**src/rtl/display_scan_pkg.sv**
```systemverilog
// Shared definitions for the display scan capture block: glyph patterns,
// the invalid code, the FSM state type and enable-pattern helpers.
package display_scan_pkg;

    // Active-high {g,f,e,d,c,b,a} patterns, one per displayable code.
    localparam logic [6:0] GLYPH_0     = 7'h3F;
    localparam logic [6:0] GLYPH_1     = 7'h06;
    localparam logic [6:0] GLYPH_2     = 7'h5B;
    localparam logic [6:0] GLYPH_3     = 7'h4F;
    localparam logic [6:0] GLYPH_4     = 7'h66;
    localparam logic [6:0] GLYPH_5     = 7'h6D;
    localparam logic [6:0] GLYPH_6     = 7'h7D;
    localparam logic [6:0] GLYPH_7     = 7'h07;
    localparam logic [6:0] GLYPH_8     = 7'h7F;
    localparam logic [6:0] GLYPH_9     = 7'h6F;
    localparam logic [6:0] GLYPH_WATER = 7'h1C;
    localparam logic [6:0] GLYPH_DASH  = 7'h40;
    localparam logic [6:0] GLYPH_ERROR = 7'h79;

    localparam logic [3:0] GLYPH_INVALID = 4'hF;

    typedef enum logic [1:0] {
        IDLE,
        SETTLING,
        HOLD,
        MULTI
    } scan_state_t;

    typedef enum logic [1:0] {
        EN_NONE,
        EN_SINGLE,
        EN_MULTI
    } enable_class_t;

    function automatic enable_class_t classify_enables(input logic [3:0] enables_n);
        int unsigned active;
        active = 0;
        for (int i = 0; i < 4; i++) begin
            if (!enables_n[i]) begin
                active = active + 1;
            end
        end
        if (active == 0) begin
            return EN_NONE;
        end else if (active == 1) begin
            return EN_SINGLE;
        end
        return EN_MULTI;
    endfunction

    // Index of the lowest active (low) enable; only meaningful for EN_SINGLE.
    function automatic logic [1:0] active_index(input logic [3:0] enables_n);
        logic [1:0] idx;
        idx = 2'd0;
        for (int i = 3; i >= 0; i--) begin
            if (!enables_n[i]) begin
                idx = 2'(i);
            end
        end
        return idx;
    endfunction

endpackage

```
**src/rtl/display_scan_capture_decoder.sv**
```systemverilog
// Reverse glyph lookup: maps an active-high segment pattern back to its
// 4-bit code, flagging patterns that no code produces.
module segment_glyph_decoder
    import display_scan_pkg::*;
(
    input  logic [6:0] pattern,
    output logic [3:0] code,
    output logic       match
);

    always_comb begin
        code  = GLYPH_INVALID;
        match = 1'b1;
        case (pattern)
            GLYPH_0:     code = 4'h0;
            GLYPH_1:     code = 4'h1;
            GLYPH_2:     code = 4'h2;
            GLYPH_3:     code = 4'h3;
            GLYPH_4:     code = 4'h4;
            GLYPH_5:     code = 4'h5;
            GLYPH_6:     code = 4'h6;
            GLYPH_7:     code = 4'h7;
            GLYPH_8:     code = 4'h8;
            GLYPH_9:     code = 4'h9;
            GLYPH_WATER: code = 4'hB;
            GLYPH_DASH:  code = 4'hC;
            GLYPH_ERROR: code = 4'hD;
            default: begin
                code  = GLYPH_INVALID;
                match = 1'b0;
            end
        endcase
    end

endmodule

```
**src/rtl/display_scan_capture.sv**
```systemverilog
// Listens to a multiplexed 7-segment display bus, waits for each scanned
// digit to settle and rebuilds a four-digit register image of what is shown.
module display_scan_capture
    import display_scan_pkg::*;
#(
    parameter int SETTLE_CYCLES      = 4,
    parameter int TIMEOUT_CYCLES     = 65535,
    parameter bit SEGMENT_ACTIVE_LOW = 1'b1
) (
    input  logic       clock,
    input  logic       reset_n,
    input  logic [3:0] display_n,
    input  logic [6:0] segments,
    input  logic       clear_errors,
    output logic [3:0] digit_3,
    output logic [3:0] digit_2,
    output logic [3:0] digit_1,
    output logic [3:0] digit_0,
    output logic [3:0] digit_valid,
    output logic       frame_done,
    output logic       scan_error,
    output logic       glyph_error,
    output logic       scan_stalled
);

    localparam int SW = $clog2(SETTLE_CYCLES + 1);
    localparam int TW = $clog2(TIMEOUT_CYCLES + 1);
    localparam logic [SW-1:0] SETTLE_MAX  = SW'(SETTLE_CYCLES);
    localparam logic [TW-1:0] TIMEOUT_MAX = TW'(TIMEOUT_CYCLES);

    // Synchronisers come out of reset showing an idle bus: no digit enabled,
    // no segment lit.
    localparam logic [6:0]  SEG_IDLE   = SEGMENT_ACTIVE_LOW ? 7'h7F : 7'h00;
    localparam logic [10:0] SYNC_RESET = {4'hF, SEG_IDLE};

    logic [10:0]   sync_1;
    logic [10:0]   sync_2;
    logic [10:0]   sample_prev;
    logic [SW-1:0] settle_cnt;
    logic [TW-1:0] timeout_cnt;
    scan_state_t   state;
    logic [3:0]    seen_mask;
    logic [3:0]    digit_q [4];

    logic [3:0]    enables_s;
    logic [6:0]    segments_s;
    logic          changed;
    logic [SW-1:0] stable_cnt;
    logic          settled;
    enable_class_t en_class;
    logic [1:0]    sel;
    logic [6:0]    pattern;
    logic [3:0]    code;
    logic          match;
    logic          capture;
    logic          multi_hit;
    logic [3:0]    cap_mask;

    always_ff @(posedge clock or negedge reset_n) begin
        if (!reset_n) begin
            sync_1 <= SYNC_RESET;
            sync_2 <= SYNC_RESET;
        end else begin
            sync_1 <= {display_n, segments};
            sync_2 <= sync_1;
        end
    end

    assign enables_s  = sync_2[10:7];
    assign segments_s = sync_2[6:0];
    assign changed    = (sync_2 != sample_prev);

    // Number of consecutive identical samples including the current one.
    assign stable_cnt = changed                    ? SW'(1) :
                        (settle_cnt == SETTLE_MAX) ? SETTLE_MAX :
                                                     settle_cnt + SW'(1);
    assign settled    = (stable_cnt == SETTLE_MAX);

    assign en_class = classify_enables(enables_s);
    assign sel      = active_index(enables_s);
    assign pattern  = SEGMENT_ACTIVE_LOW ? ~segments_s : segments_s;

    segment_glyph_decoder u_decoder (
        .pattern (pattern),
        .code    (code),
        .match   (match)
    );

    // HOLD blocks recapture of an unchanged digit; a change always re-arms.
    assign capture   = (en_class == EN_SINGLE) && settled
                       && (changed || (state != HOLD));
    // Multi-enable errors fire once, when the pattern first becomes settled,
    // so a clear is not immediately overridden while the pattern persists.
    assign multi_hit = (en_class == EN_MULTI) && settled
                       && (changed || (settle_cnt != SETTLE_MAX));
    assign cap_mask  = capture ? (4'b0001 << sel) : 4'b0000;

    always_ff @(posedge clock or negedge reset_n) begin
        if (!reset_n) begin
            sample_prev <= SYNC_RESET;
            settle_cnt  <= '0;
            timeout_cnt <= '0;
            state       <= IDLE;
            seen_mask   <= 4'b0000;
            digit_valid <= 4'b0000;
            frame_done  <= 1'b0;
            scan_error  <= 1'b0;
            glyph_error <= 1'b0;
            for (int i = 0; i < 4; i++) begin
                digit_q[i] <= 4'h0;
            end
        end else begin
            sample_prev <= sync_2;
            settle_cnt  <= stable_cnt;

            case (en_class)
                EN_NONE:  state <= IDLE;
                EN_MULTI: state <= MULTI;
                default: begin
                    if (capture) begin
                        state <= HOLD;
                    end else if ((state == HOLD) && !changed) begin
                        state <= HOLD;
                    end else begin
                        state <= SETTLING;
                    end
                end
            endcase

            if (capture) begin
                digit_q[sel] <= match ? code : GLYPH_INVALID;
            end
            digit_valid <= digit_valid | cap_mask;

            // A completed frame reports once and restarts the mask, keeping
            // any capture that lands in the same cycle.
            if (seen_mask == 4'hF) begin
                frame_done <= 1'b1;
                seen_mask  <= cap_mask;
            end else begin
                frame_done <= 1'b0;
                seen_mask  <= seen_mask | cap_mask;
            end

            if (capture) begin
                timeout_cnt <= '0;
            end else if (timeout_cnt != TIMEOUT_MAX) begin
                timeout_cnt <= timeout_cnt + TW'(1);
            end

            if (multi_hit) begin
                scan_error <= 1'b1;
            end else if (clear_errors) begin
                scan_error <= 1'b0;
            end

            if (capture && !match) begin
                glyph_error <= 1'b1;
            end else if (clear_errors) begin
                glyph_error <= 1'b0;
            end
        end
    end

    assign digit_0      = digit_q[0];
    assign digit_1      = digit_q[1];
    assign digit_2      = digit_q[2];
    assign digit_3      = digit_q[3];
    assign scan_stalled = (timeout_cnt == TIMEOUT_MAX);

endmodule
```
**config.mk**
```make
export PLATFORM = asap7
export DESIGN_NAME = display_scan_capture
export DESIGN_NICKNAME = d
export VERILOG_FILES = /design/src/rtl/display_scan_pkg.sv /design/src/rtl/display_scan_capture_decoder.sv /design/src/rtl/display_scan_capture.sv
export SDC_FILE = /design/constraint.sdc
export NUM_CORES = 1
export LEC_CHECK = 0
export BUFFER_PORTS_ARGS = -buffer_cell BUFx2_ASAP7_75t_R
export CAP_MARGIN = 20
export CORE_AREA = 1 1 11 11.2
export CORNER = BC
export CTS_BUF_LIST = BUFx8_ASAP7_75t_R
export DETAILED_ROUTE_END_ITERATION = 12
export DIE_AREA = 0 0 12 12.2
export GPL_ROUTABILITY_DRIVEN = 1
export PLACE_DENSITY = 0.89
export SYNTH_ARGS = -nofsm -noshare
export SYNTH_HDL_FRONTEND = slang
export SYNTH_SLANG_ARGS = --single-unit
```
**constraint.sdc**
```tcl
# times in ps, capacitances in fF
create_clock -name clock -period 260 [get_ports clock]
set_clock_uncertainty 5 [all_clocks]
set_input_delay 0 -clock clock [delete_from_list [all_inputs] [get_ports clock]]
set_output_delay 0 -clock clock [all_outputs]
set_load 1 [all_outputs]
```
# After elaboration in Yosys (flattened, before gate mapping)

Cells that the tools add are included.

Bits in registers: 81
Latch bits: 0
RAM bits: 0
Memory bits (read-only): 0
Output and inout port bits: 24
Input bits: 14
Memories: 0

Bitwise gates (word level): 4
$lt $le $gt $ge: 2
Muxes and demuxes: 32
Reduce and logical (&&, ||, !) cells: 17
Add/subtract/negate cells: 5
Shift-type cells: 1
Equality and inequality tests: 25
Divide/modulo/power cells: 0
Multipliers: 0

Operator list:

| operator              | number |
|---|---|
| $add 32x1->32 const B | 3 |
| $mux 32               | 3 |
| $eq 7x7->1 const B    | 9 |
| $pmux 4 s13           | 1 |
| $eq 32x1->1 const B   | 1 |
| $logic_not 32->1      | 1 |
| $mux 16               | 2 |
| $mux 2                | 9 |
| $add 16x1->16 const B | 1 |
| $bwmux 16             | 1 |
| $eq 16x16->1 const B  | 1 |
| $mux 4                | 4 |
| $ne 16x16->1 const B  | 1 |
| $eq 7x3->1 const B    | 2 |
| $reduce_or 13->1      | 1 |
| $ne 11x11->1          | 1 |
| $demux 4 s2           | 1 |
| $mux 1                | 8 |
| $or 4x4->4            | 2 |
| $eq 7x5->1 const B    | 1 |
| $eq 7x6->1 const B    | 1 |
| $logic_and 1x1->1     | 7 |
| $not 7->7             | 1 |
| $eq 3x3->1 const B    | 2 |
| 16 further kinds      | 22 |

# Depth between registers and ports, before layout

Gate-level depths: netlist (run 1).

Word-level depth: 17
Depth in mapped cells: 8

# By module

Synthesis (run 1) repeated with hierarchy kept, for this count alone.

Cells, all modules: 357
Area total of the unflattened synthesis: 57.358 µm²

By module, submodules not included:

| module                | sequential area each (µm²) | instances | area an instance (µm²) | cells each |
|---|---|---|---|---|
| display_scan_capture  | 30.705                     | 1         | 53.071                 | 314 |
| segment_glyph_decoder | 0.000                      | 1         | 4.287                  | 43 |

# Least setup slack after synthesis (run 1)

OpenSTA, ideal clock, no wires.

Kind: register to register
Start point: register sync_2[8]
End point: register digit_q, in the netlist digit_2[0]
Stages on the path, launching flop included: 8
Arrival time: 205.0 ps
Required time: 240.2 ps
Library setup time: 14.8 ps
Path buffers: 2
Path slack: 35.2 ps
Cells stage by stage: DFFASRHQNx1 > MAJx2 > OAI21x1 > OA211x2 > BUFx3 > BUFx6f > NAND3x1 > OA31x2

Word-level cells in the longest chain between the ends: 12
Elaborated cells on any way between the ends: 27
Those cells by class: add/sub (2); order compare (2); eq/ne (4); mux (13); bitwise (1); reduce/logical (5)

Ends and longest elaborated chain:

| element                        | line                        | RTL |
|---|---|---|
| start: declaration             | display_scan_capture.sv:37  | `logic [10:0] sync_2;` |
| start signal: assignment       | display_scan_capture.sv:65  | `sync_2 <= sync_1;` |
| $mux 32                        | display_scan_pkg.sv:39      | `if (!enables_n[i]) begin` |
| $add 32x1->32                  | display_scan_pkg.sv:40      | `active = active + 1;` |
| $mux 32                        | display_scan_pkg.sv:39      |  |
| $add 32x1->32                  | display_scan_pkg.sv:40      |  |
| $mux 32                        | display_scan_pkg.sv:39      |  |
| $eq 32x1->1                    | display_scan_pkg.sv:45      | `end else if (active == 1) begin` |
| $mux 1                         | display_scan_pkg.sv:45      |  |
| $mux 1                         | display_scan_pkg.sv:43      | `if (active == 0) begin` |
| $mux 2                         | display_scan_pkg.sv:48      | `return EN_MULTI;` |
| $eq 2x1->1                     | display_scan_capture.sv:90  | `assign capture = (en_class == EN_SINGLE) && settled` |
| $logic_and 1x1->1              | display_scan_capture.sv:90  |  |
| $logic_and 1x1->1              | display_scan_capture.sv:91  | `&& (changed \|\| (state != HOLD));` |
| end signal: indexed assignment | display_scan_capture.sv:131 | `digit_q[sel] <= match ? code : GLYPH_INVALID;` |
| end: declaration               | display_scan_capture.sv:43  | `logic [3:0] digit_q [4];` |

Several ways; a longest one is shown, not always the timed one.
A chain may end at the register's enable or synchronous reset.

# Final worst setup path (run 1)

Start point: register sync_2[1]
End point: register digit_q, in the netlist digit_2[1]

Word-level cells in the longest chain between the ends: 6
Elaborated cells on any way between the ends: 25
Those cells by class: eq/ne (15); mux (5); bitwise (1); reduce/logical (4)

Ends and longest elaborated chain:

| element                            | line                               | RTL |
|---|---|---|
| $not 7->7                          | display_scan_capture.sv:81         | `assign pattern = SEGMENT_ACTIVE_LOW ? ~segments_s : segments_s;` |
| $eq 7x6->1 (tied with other cells) | display_scan_capture_decoder.sv:14 | `case (pattern)` |
| $reduce_or 13->1 (no line)         | n/a                                |  |
| $mux 1                             | display_scan_capture_decoder.sv:14 |  |
| $mux 4                             | display_scan_capture.sv:131        |  |
| $bwmux 16                          | display_scan_capture.sv:131        |  |

Several ways; a longest one is shown, not always the timed one.

==> flow_summary.json, run 1 <==
{
  "status": "complete, no violations",
  "core_um2": 99.3,
  "wl_m4_um": 109,
  "synth_area_per_cell_um2": 0.177,
  "drt-wirelength-per-cell_um": 1.67,
  "synth.most_common_cell": "DFFASRHQNx1",
  "setup_tns_ps": 0,
  "start_util_pct": 59.1,
  "die_w_um": 12,
  "setup_viol": 0,
  "grtUsageTotal_pct": 8.65,
  "endpoint_kind": "flop",
  "io_pins": 38,
  "finalCriticalPeriod_ps": 246,
  "dieArea_um2": 146,
  "cp.required_ps": 282,
  "synth-main-ff-cell": "DFFASRHQNx1",
  "slowest_delay_ps": 63,
  "grt_pass1_wl_um": 1650,
  "ys_async_sr_fraction_pct": 100,
  "dieHeight_um": 12.2,
  "cts_max_path_buffers": 2,
  "diodes": 0,
  "m2Wirelength_um": 334,
  "dp_hpwl_um": 671,
  "final_nets": 524,
  "post-route-period-util_pct": 94.6,
  "synth.area.top_cells": "DFFASRHQNx1, AO31x2, INVx1",
  "vdd_drop_max_v": 0.00463,
  "syn_area_um2": 58.6,
  "max_freq_mhz": 4070,
  "finalMaxSlewViolations": 0,
  "vias": 3664,
  "drive_gt1_share_pct": 40.4,
  "postPlaceCellArea_um2": 65.4,
  "finalHoldViolCount": 0,
  "syn_to_final_growth_pct": 23.4,
  "insertion_delay_ps": 40,
  "fin_area_um2": 72.3,
  "worst_slew_pin_slew_ps": 178,
  "drt_pre_antenna_iters": 4,
  "power_density_nw_per_um2": 11400,
  "ys_seq_area_share_pct": 52.4,
  "clock_sinks": 81,
  "timing.rr.start": "sync_2[1]",
  "critPathLaunch": "sync_2[1]",
  "slew_headroom_pct": 44.3,
  "drt_iter0_markers": 110,
  "r2r-end": "digit_2[1]",
  "io_buffer_count": 37,
  "path_class": "reg -> reg",
  "r2r.worst_path.cells": 5,
  "synthTopCellsByCount": "DFFASRHQNx1, INVx1, OA21x2",
  "cp-endpoint": "digit_2[1]",
  "worst_setup_path_start_kind": "flop",
  "worst-r2r-setup-slack_ps": 14,
  "root_buffer": "BUFx8",
  "gp_congestion": 0.572,
  "vias_per_cell": 6.22,
  "path_cells": "NAND2x1, OR5x1, OA211x2, AND4x1, OA31x2",
  "crit_fanout": 9,
  "cts_tree": "done",
  "first_global_vias": 3451,
  "ys_ff_latch": 81,
  "syn_inst": 332,
  "cts_max_level": 3,
  "grt_max_degree": 82,
  "drtAntennaViolNets": 0,
  "synth_top_area_share_pct": 52.4,
  "wl_m3_um": 520,
  "grt_overflow": 0,
  "min_path_type": "in -> reg",
  "yosysTopAreaCell": "DFFASRHQNx1",
  "ys_types": 37,
  "drcViolationCount": 0,
  "worstPathArrival_ps": 268,
  "clk_pin_slew_worst_paths_ps": 13,
  "numCtsBuffers": 9,
  "cts_setup_buffers": 0,
  "maxCapViolCount": 0,
  "wirelength_um": 983,
  "row_count": 37,
  "critPathSlowestCell": "DFFASRHQNx1",
  "rsz0062_at_grt": "false",
  "yosysWarningCount": 1,
  "power.leakage_uw": 0.0345
}
-- worst max-delay path, delay by kind of cell (launching register included) --
family	cells	cell delay [ps]
flip-flops	1	63
AND/OR/NAND/NOR	3	105
AO/OA/AOI/OAI	2	55
-- state kept, by name, indices dropped and copies added, names as in the netlist, 3 cells and up --
signal / cells
timeout_cnt: 16
sample_prev: 11
sync_1: 11
sync_2: 11
digit_0: 4
digit_1: 4
digit_2: 4
digit_3: 4
digit_valid: 4
seen_mask: 4
settle_cnt: 3
-- power breakdown --
| part | internal [uW] | leakage [uW] | total [uW] | switching (uW) |
|---|---|---|---|---|
| registers | 324 | 0.00889 | 334 | 10.8 |
| clock network | 232 | 0.00217 | 400 | 168 |
| logic | 40.8 | 0.0235 | 90.3 | 49.4 |
| total | 597 | 0.0345 | 824 | 228 |
-- per-layer routing --
metal / GRT usage, % / part of all wire, %
M5: 2.30 / 1.8
M2: 19.8 / 34
M3: 17.9 / 53
M4: 2.46 / 11
M6: 0 / 0
M7: 0 / 0
-- layout make-up --
| class | count | area [um2] |
|---|---|---|
| flip-flops and latches | 81 | 30.7 |
| fillers | 399 | 26.9 |
| multi-input cells | 178 | 23.2 |
| repair buffers | 105 | 7.89 |
| tie cells | 81 | 3.54 |
| inverters | 54 | 2.36 |
| clock buffers | 13 | 2.27 |
| well taps | 74 | 2.16 |
| clock inverters | 3 | 0.262 |
-- cells by family after synthesis --
logic type	after synthesis	share of synthesized area (%)
adders and majority gates	1	0.224
xor gates and xnor gates	20	5.62
other	1	0.0746
buffers and inverters	72	8.06
AOI/OAI and AO/OA	73	18.8
DFF	81	52.4
and+or+nand+nor	84	14.8
-- metrics by stage --
stage / power (uW) / hold WS [ps] / setup slack [ps] / utilization, % / cells
finish: 824 / 8.28 / 14.1 / 72.9 / 589
global route: 847 / 8.70 / 9.79 / 72.9 / 589
CTS: 825 / 4.78 / 17.5 / 72.9 / 589
detailed placement: 411 / -3.88 / 19.8 / 65.9 / 513
global placement: 409 / -3.92 / 24.0 / 65.9 / 513
floorplan: 395 / -30.8 / 35.2 / - / 412
-- repair_timing --
item                                   in CTS  in global routing
resized for setup                           0                  0
hold buffers                               60                  0
endpoints found under the hold margin      88                  0
-- worst min path at each step --
stage / from / endpoint / cells after the start
after global placement: display_n[3] / sync_1[10] / 1
final: clear_errors / glyph_error / 6
after floorplan: reset_n / sample_prev[0] / 0
after CTS: reset_n / digit_2[1] / 4
after global routing: clear_errors / scan_error / 6
after detailed placement: display_n[2] / sync_1[9] / 1
-- placed cells by master, fill, tap and decap left out, drive strengths merged, types with 2 or more instances in the layout --
cell type	Yosys	routed
NAND3	6	6
DFFASRHQN	81	81
XOR2	3	3
AND4	5	5
OR3	11	11
NAND2	12	12
INV	54	57
OR5	6	6
XNOR2	17	17
NOR3	2	2
AND2	8	8
OAI21	11	11
AO31	16	16
OA31	9	9
NOR2	7	7
TIEHI	1	81
AOI21	2	2
OA21	18	18
AND3	7	7
BUF	18	118
OR2	8	8
OR4	11	11
AO21	4	4
OA211	9	9
(Power assumes the default switching activity.)
==> run 2, diff against run 1 <==
--- a/config.mk
+++ b/config.mk
@@ -7,13 +7,14 @@
 export LEC_CHECK = 0
 export BUFFER_PORTS_ARGS = -buffer_cell BUFx2_ASAP7_75t_R
 export CAP_MARGIN = 20
-export CORE_AREA = 1 1 11 11.2
+export CORE_AREA = 1 1 12.2 12.4
 export CORNER = BC
 export CTS_BUF_LIST = BUFx8_ASAP7_75t_R
 export DETAILED_ROUTE_END_ITERATION = 12
-export DIE_AREA = 0 0 12 12.2
+export DIE_AREA = 0 0 13.2 13.4
 export GPL_ROUTABILITY_DRIVEN = 1
-export PLACE_DENSITY = 0.89
+export PLACE_DENSITY = 0.75
+export SLEW_MARGIN = 20
 export SYNTH_ARGS = -nofsm -noshare
 export SYNTH_HDL_FRONTEND = slang
 export SYNTH_SLANG_ARGS = --single-unit
==> flow_summary.json, run 2 (same netlist as run 1, synthesis figures left out) <==
{
  "status": "complete, no violations",
  "grt_overflow": 0,
  "min_path_cells": 6,
  "vias_per_cell": 6.01,
  "worstPathArrival_ps": 266,
  "syn_to_final_growth_pct": 23.6,
  "final_nets": 528,
  "root_buffer": "BUFx8",
  "clk_pin_slew_worst_paths_ps": 13,
  "clock_sinks": 81,
  "drcViolationCount": 0,
  "grt_pass1_wl_um": 1560,
  "vias": 3613,
  "crit_fanout": 9,
  "gp_congestion": 0.573,
  "wl_m4_um": 76,
  "first_global_vias": 3458,
  "max_freq_mhz": 4090,
  "wl_m3_um": 502,
  "largest_reg_flops": 16,
  "instances_no_fill": 601,
  "power_density_nw_per_um2": 10500,
  "cp.required_ps": 281,
  "insertion_delay_ps": 41,
  "vdd_drop_max_v": 0.00556,
  "slew_headroom_pct": 52.8,
  "wirelength_um": 941,
  "power_uw": 762,
  "r2r.worst_path.cells": 5,
  "timing.rr.start": "sync_2[3]",
  "fillers": 597,
  "finalHoldViolCount": 0,
  "m2Wirelength_um": 337,
  "holdWs_ps": 5.12,
  "cts_tree": "done",
  "grtUsageTotal_pct": 6.82,
  "dp.cells": 526,
  "worst-r2r-setup-slack_ps": 15,
  "setup_tns_ps": 0,
  "cts_max_level": 3,
  "dieArea_um2": 177,
  "fin_area_um2": 72.4,
  "post-route-period-util_pct": 94.1,
  "layout_common_cells": "BUFx2, DFFASRHQNx1, TIEHIx1",
  "diodes": 0,
  "final_common_cell": "BUFx2",
  "worst_setup_path_start_kind": "flop",
  "grt_max_degree": 36,
  "endpoint_kind": "flop",
  "io_buffer_count": 37,
  "min_from": "clear_errors",
  "cts_max_path_buffers": 2,
  "finalCriticalPeriod_ps": 245,
  "r2r-end": "digit_2[1]",
  "maxCapViolCount": 0,
  "postPlaceCellArea_um2": 66.1,
  "dieHeight_um": 13.4,
  "io_pins": 38,
  "drt-wirelength-per-cell_um": 1.57,
  "regMostFlops": "timeout_cnt",
  "numCtsBuffers": 9,
  "setup_viol": 0,
  "finalMaxSlewViolations": 0,
  "postCtsResizedCells": 0,
  "row_count": 41,
  "path_class": "reg -> reg",
  "die_w_um": 13.2,
  "rsz0062_at_grt": "false",
  "drive_gt1_share_pct": 40.5,
  "min_path_type": "in -> reg",
  "worst_slew_pin_slew_ps": 151,
  "dp_hpwl_um": 678,
  "drt_iter0_markers": 70,
  "power.leakage_uw": 0.0344,
  "min_to": "scan_error",
  "drt_pre_antenna_iters": 3,
  "drtAntennaViolNets": 0,
  "start_util_pct": 47.6,
  "core_um2": 123
}
==> run 2: cell count changes in the layout (fill, tap and decap cells not counted) <==
cell,change
BUFx2,-1
BUFx3,+5
BUFx8,-4
INVx1,+2
INVx2,+2
==> run 2: what timing repair did <==
item	in CTS	in global routing
setup buffers	0	0
hold buffers	59	0
endpoints found under the hold margin	34	0
==> run 2: worst max path at each step <==
stage              start    endpoint  slack (ps)  cells past startpoint
2_1_floorplan  sync_2[8]  digit_2[0]          35                      7
3_3_place_gp   sync_2[3]  digit_0[1]          19                      5
3_5_place_dp   sync_2[3]  digit_2[1]          19                      5
4_1_cts        sync_2[3]  digit_2[1]          16                      5
5_1_grt        sync_2[3]  digit_2[1]          10                      5
6_report       sync_2[3]  digit_2[1]          15                      5
==> run 2: layer usage <==
| metal | track usage, % | share of wire [%] |
|---|---|---|
| M2 | 14.8 | 36 |
| M4 | 1.94 | 8.1 |
| M5 | 2.13 | 2.7 |
| M7 | 0 | 0 |
| M3 | 14.5 | 53 |
| M6 | 0 | 0 |
==> run 2: through the flow <==
| step | setup WS (ps) | utilization (%) |
|---|---|---|
| 5_1_grt | 9.55 | 58.8 |
| 6_report | 15.3 | 58.8 |
| 2_1_floorplan | 35.2 | - |
| 4_1_cts | 15.9 | 58.8 |
| 3_5_place_dp | 19.2 | 53.7 |
| 3_3_place_gp | 19.1 | 53.7 |
==> run 2: cell type report <==
| type | instances | area, um2 | share of cell area [%] |
|---|---|---|---|
| Clock buffer | 9 | 1.57 | 2.17 |
| Clock inverter | 7 | 0.467 | 0.644 |
| Inverter | 54 | 2.36 | 3.26 |
| Multi-Input combinational cell | 178 | 23.2 | 32.0 |
| Sequential cell | 81 | 30.7 | 42.4 |
| Tap cell | 82 | 2.39 | 3.30 |
| Tie cell | 81 | 3.54 | 4.89 |
| Timing Repair Buffer | 109 | 8.25 | 11.4 |
==> run 2: worst max-delay path, stage by stage (launching register included) <==
cell,delay (ps)
DFFASRHQNx1,63
NAND2x1,31
OR5x1,29
AND2x2,19
AND4x1,48
OA31x2,33
==> run 2: power breakdown <==
part	internal (uW)	leakage [uW]	switching, uW
Clock	168	0.00166	169
Combinational	41.8	0.0238	51.4
Sequential	323	0.00889	8.13
==> run 3, diff against run 2 <==
--- a/config.mk
+++ b/config.mk
@@ -7,13 +7,13 @@
 export LEC_CHECK = 0
 export BUFFER_PORTS_ARGS = -buffer_cell BUFx2_ASAP7_75t_R
 export CAP_MARGIN = 20
-export CORE_AREA = 1 1 12.2 12.4
+export CORE_AREA = 1 1 12.6 12.8
 export CORNER = BC
 export CTS_BUF_LIST = BUFx8_ASAP7_75t_R
 export DETAILED_ROUTE_END_ITERATION = 12
-export DIE_AREA = 0 0 13.2 13.4
+export DIE_AREA = 0 0 13.6 13.8
 export GPL_ROUTABILITY_DRIVEN = 1
-export PLACE_DENSITY = 0.75
+export PLACE_DENSITY = 0.72
 export SLEW_MARGIN = 20
 export SYNTH_ARGS = -nofsm -noshare
 export SYNTH_HDL_FRONTEND = slang
==> flow_summary.json, run 3 (same netlist as run 1, synthesis figures left out) <==
{
  "fillers": 652,
  "cts_tree": "done",
  "io_pins": 38,
  "cp.required_ps": 291,
  "slew_headroom_pct": 75.4,
  "m2Wirelength_um": 350,
  "drt_iter0_markers": 81,
  "drt-wirelength-per-cell_um": 1.60,
  "row_count": 43,
  "finalHoldViolCount": 0,
  "postCtsResizedCells": 0,
  "first_global_vias": 3631,
  "grt_overflow": 0,
  "max_freq_mhz": 4010,
  "final_common_cell": "BUFx2",
  "dp_hpwl_um": 715,
  "r2r-end": "glyph_error",
  "insertion_delay_ps": 41,
  "clk_pin_slew_worst_paths_ps": 13,
  "maxCapViolCount": 0,
  "vias": 3665,
  "start_util_pct": 43.7,
  "wl_m3_um": 505,
  "finalCriticalPeriod_ps": 249,
  "status": "complete, no violations",
  "power_density_nw_per_um2": 10500,
  "layout_common_cells": "BUFx2, DFFASRHQNx1, TIEHIx1",
  "cp-endpoint": "glyph_error",
  "syn_to_final_growth_pct": 23.9,
  "wirelength_um": 969,
  "rsz0062_at_grt": "false",
  "io_buffer_count": 37,
  "vias_per_cell": 6.05,
  "timing.rr.start": "sync_2[4]",
  "r2r.worst_path.cells": 6,
  "wl_m4_um": 91,
  "dieHeight_um": 13.8,
  "drtAntennaViolNets": 0,
  "worst-r2r-setup-slack_ps": 11,
  "dieArea_um2": 188,
  "numCtsBuffers": 9,
  "drt_pre_antenna_iters": 4,
  "root_buffer": "BUFx8",
  "largest_reg_flops": 16,
  "power_uw": 764,
  "worst_setup_path_start_kind": "flop",
  "endpoint_kind": "flop",
  "postPlaceCellArea_um2": 66.1,
  "worst_slew_pin_slew_ps": 78.8,
  "vdd_drop_max_v": 0.00537,
  "core_um2": 134,
  "setup_tns_ps": 0,
  "critPathLaunch": "sync_2[4]",
  "fin_area_um2": 72.6,
  "die_w_um": 13.6,
  "clock_sinks": 81,
  "post-route-period-util_pct": 95.9,
  "postLayoutCoreUtil_pct": 54.1,
  "final_nets": 530,
  "drcViolationCount": 0,
  "min_path_type": "in -> reg",
  "gp_congestion": 0.576,
  "grtUsageTotal_pct": 6.81,
  "setup_viol": 0,
  "drive_gt1_share_pct": 40.8,
  "grt_pass1_wl_um": 1650,
  "diodes": 0,
  "regMostFlops": "timeout_cnt",
  "path_class": "reg -> reg",
  "cts_max_path_buffers": 2,
  "crit_fanout": 9,
  "finalMaxSlewViolations": 0,
  "worstPathArrival_ps": 280,
  "cts_max_level": 3,
  "holdWs_ps": 6.97,
  "grt_max_degree": 26,
  "power.leakage_uw": 0.0344
}
run 3: power by group:
part           total (uW)  internal (uW)  switching, uW
registers             333            323           10.1
logic                92.0           42.1           49.8
clock network         339            168            171
run 3: worst max-delay path: stages, from the launching register on:
cell         delay (ps)
DFFASRHQNx1          62
BUFx3                26
OR3x1                24
OR4x1                29
OA211x2              28
AND4x1               36
AO22x2               31
run 3: worst min path at each step:
stage	slack, ps	from	depth (start not counted)	end
final	7	clear_errors	6	scan_error
after CTS	5	clear_errors	6	scan_error
after detailed placement	-4	segments[5]	1	sync_1[5]
after floorplan	-31	reset_n	0	sample_prev[0]
after global placement	-4	segments[5]	1	sync_1[5]
after global routing	5	clear_errors	6	scan_error
run 3: through the flow:
step | cells | setup WS [ps]
after global placement | 529 | 19.0
after floorplan | 412 | 35.2
after CTS | 606 | 13.4
final | 606 | 10.8
after detailed placement | 529 | 15.6
after global routing | 606 | 7.15
run 3: cell type report:
type / instances / area (um2) / share of cell area [%]
Clock buffer: 9 / 1.57 / 2.17
Clock inverter: 6 / 0.437 / 0.602
Inverter: 54 / 2.36 / 3.25
Multi-Input combinational cell: 178 / 23.2 / 31.9
Sequential cell: 81 / 30.7 / 42.3
Tap cell: 86 / 2.51 / 3.45
Tie cell: 81 / 3.54 / 4.88
Timing Repair Buffer: 111 / 8.33 / 11.5
run 3: per-layer routing:
metal	up-vias	global-route usage (%)	share of wire [%]
M1	1395	-	-
M2	2069	15.0	36
M3	176	14.2	52
M4	25	2.16	9.4
M5	0	2.00	2.3
M6	0	0	0
M7	-	0	0
run 3: timing repair:
item | CTS | global route
setup buffers | 0 | 0
hold endpoints to repair | 36 | 0
hold buffers | 62 | 0
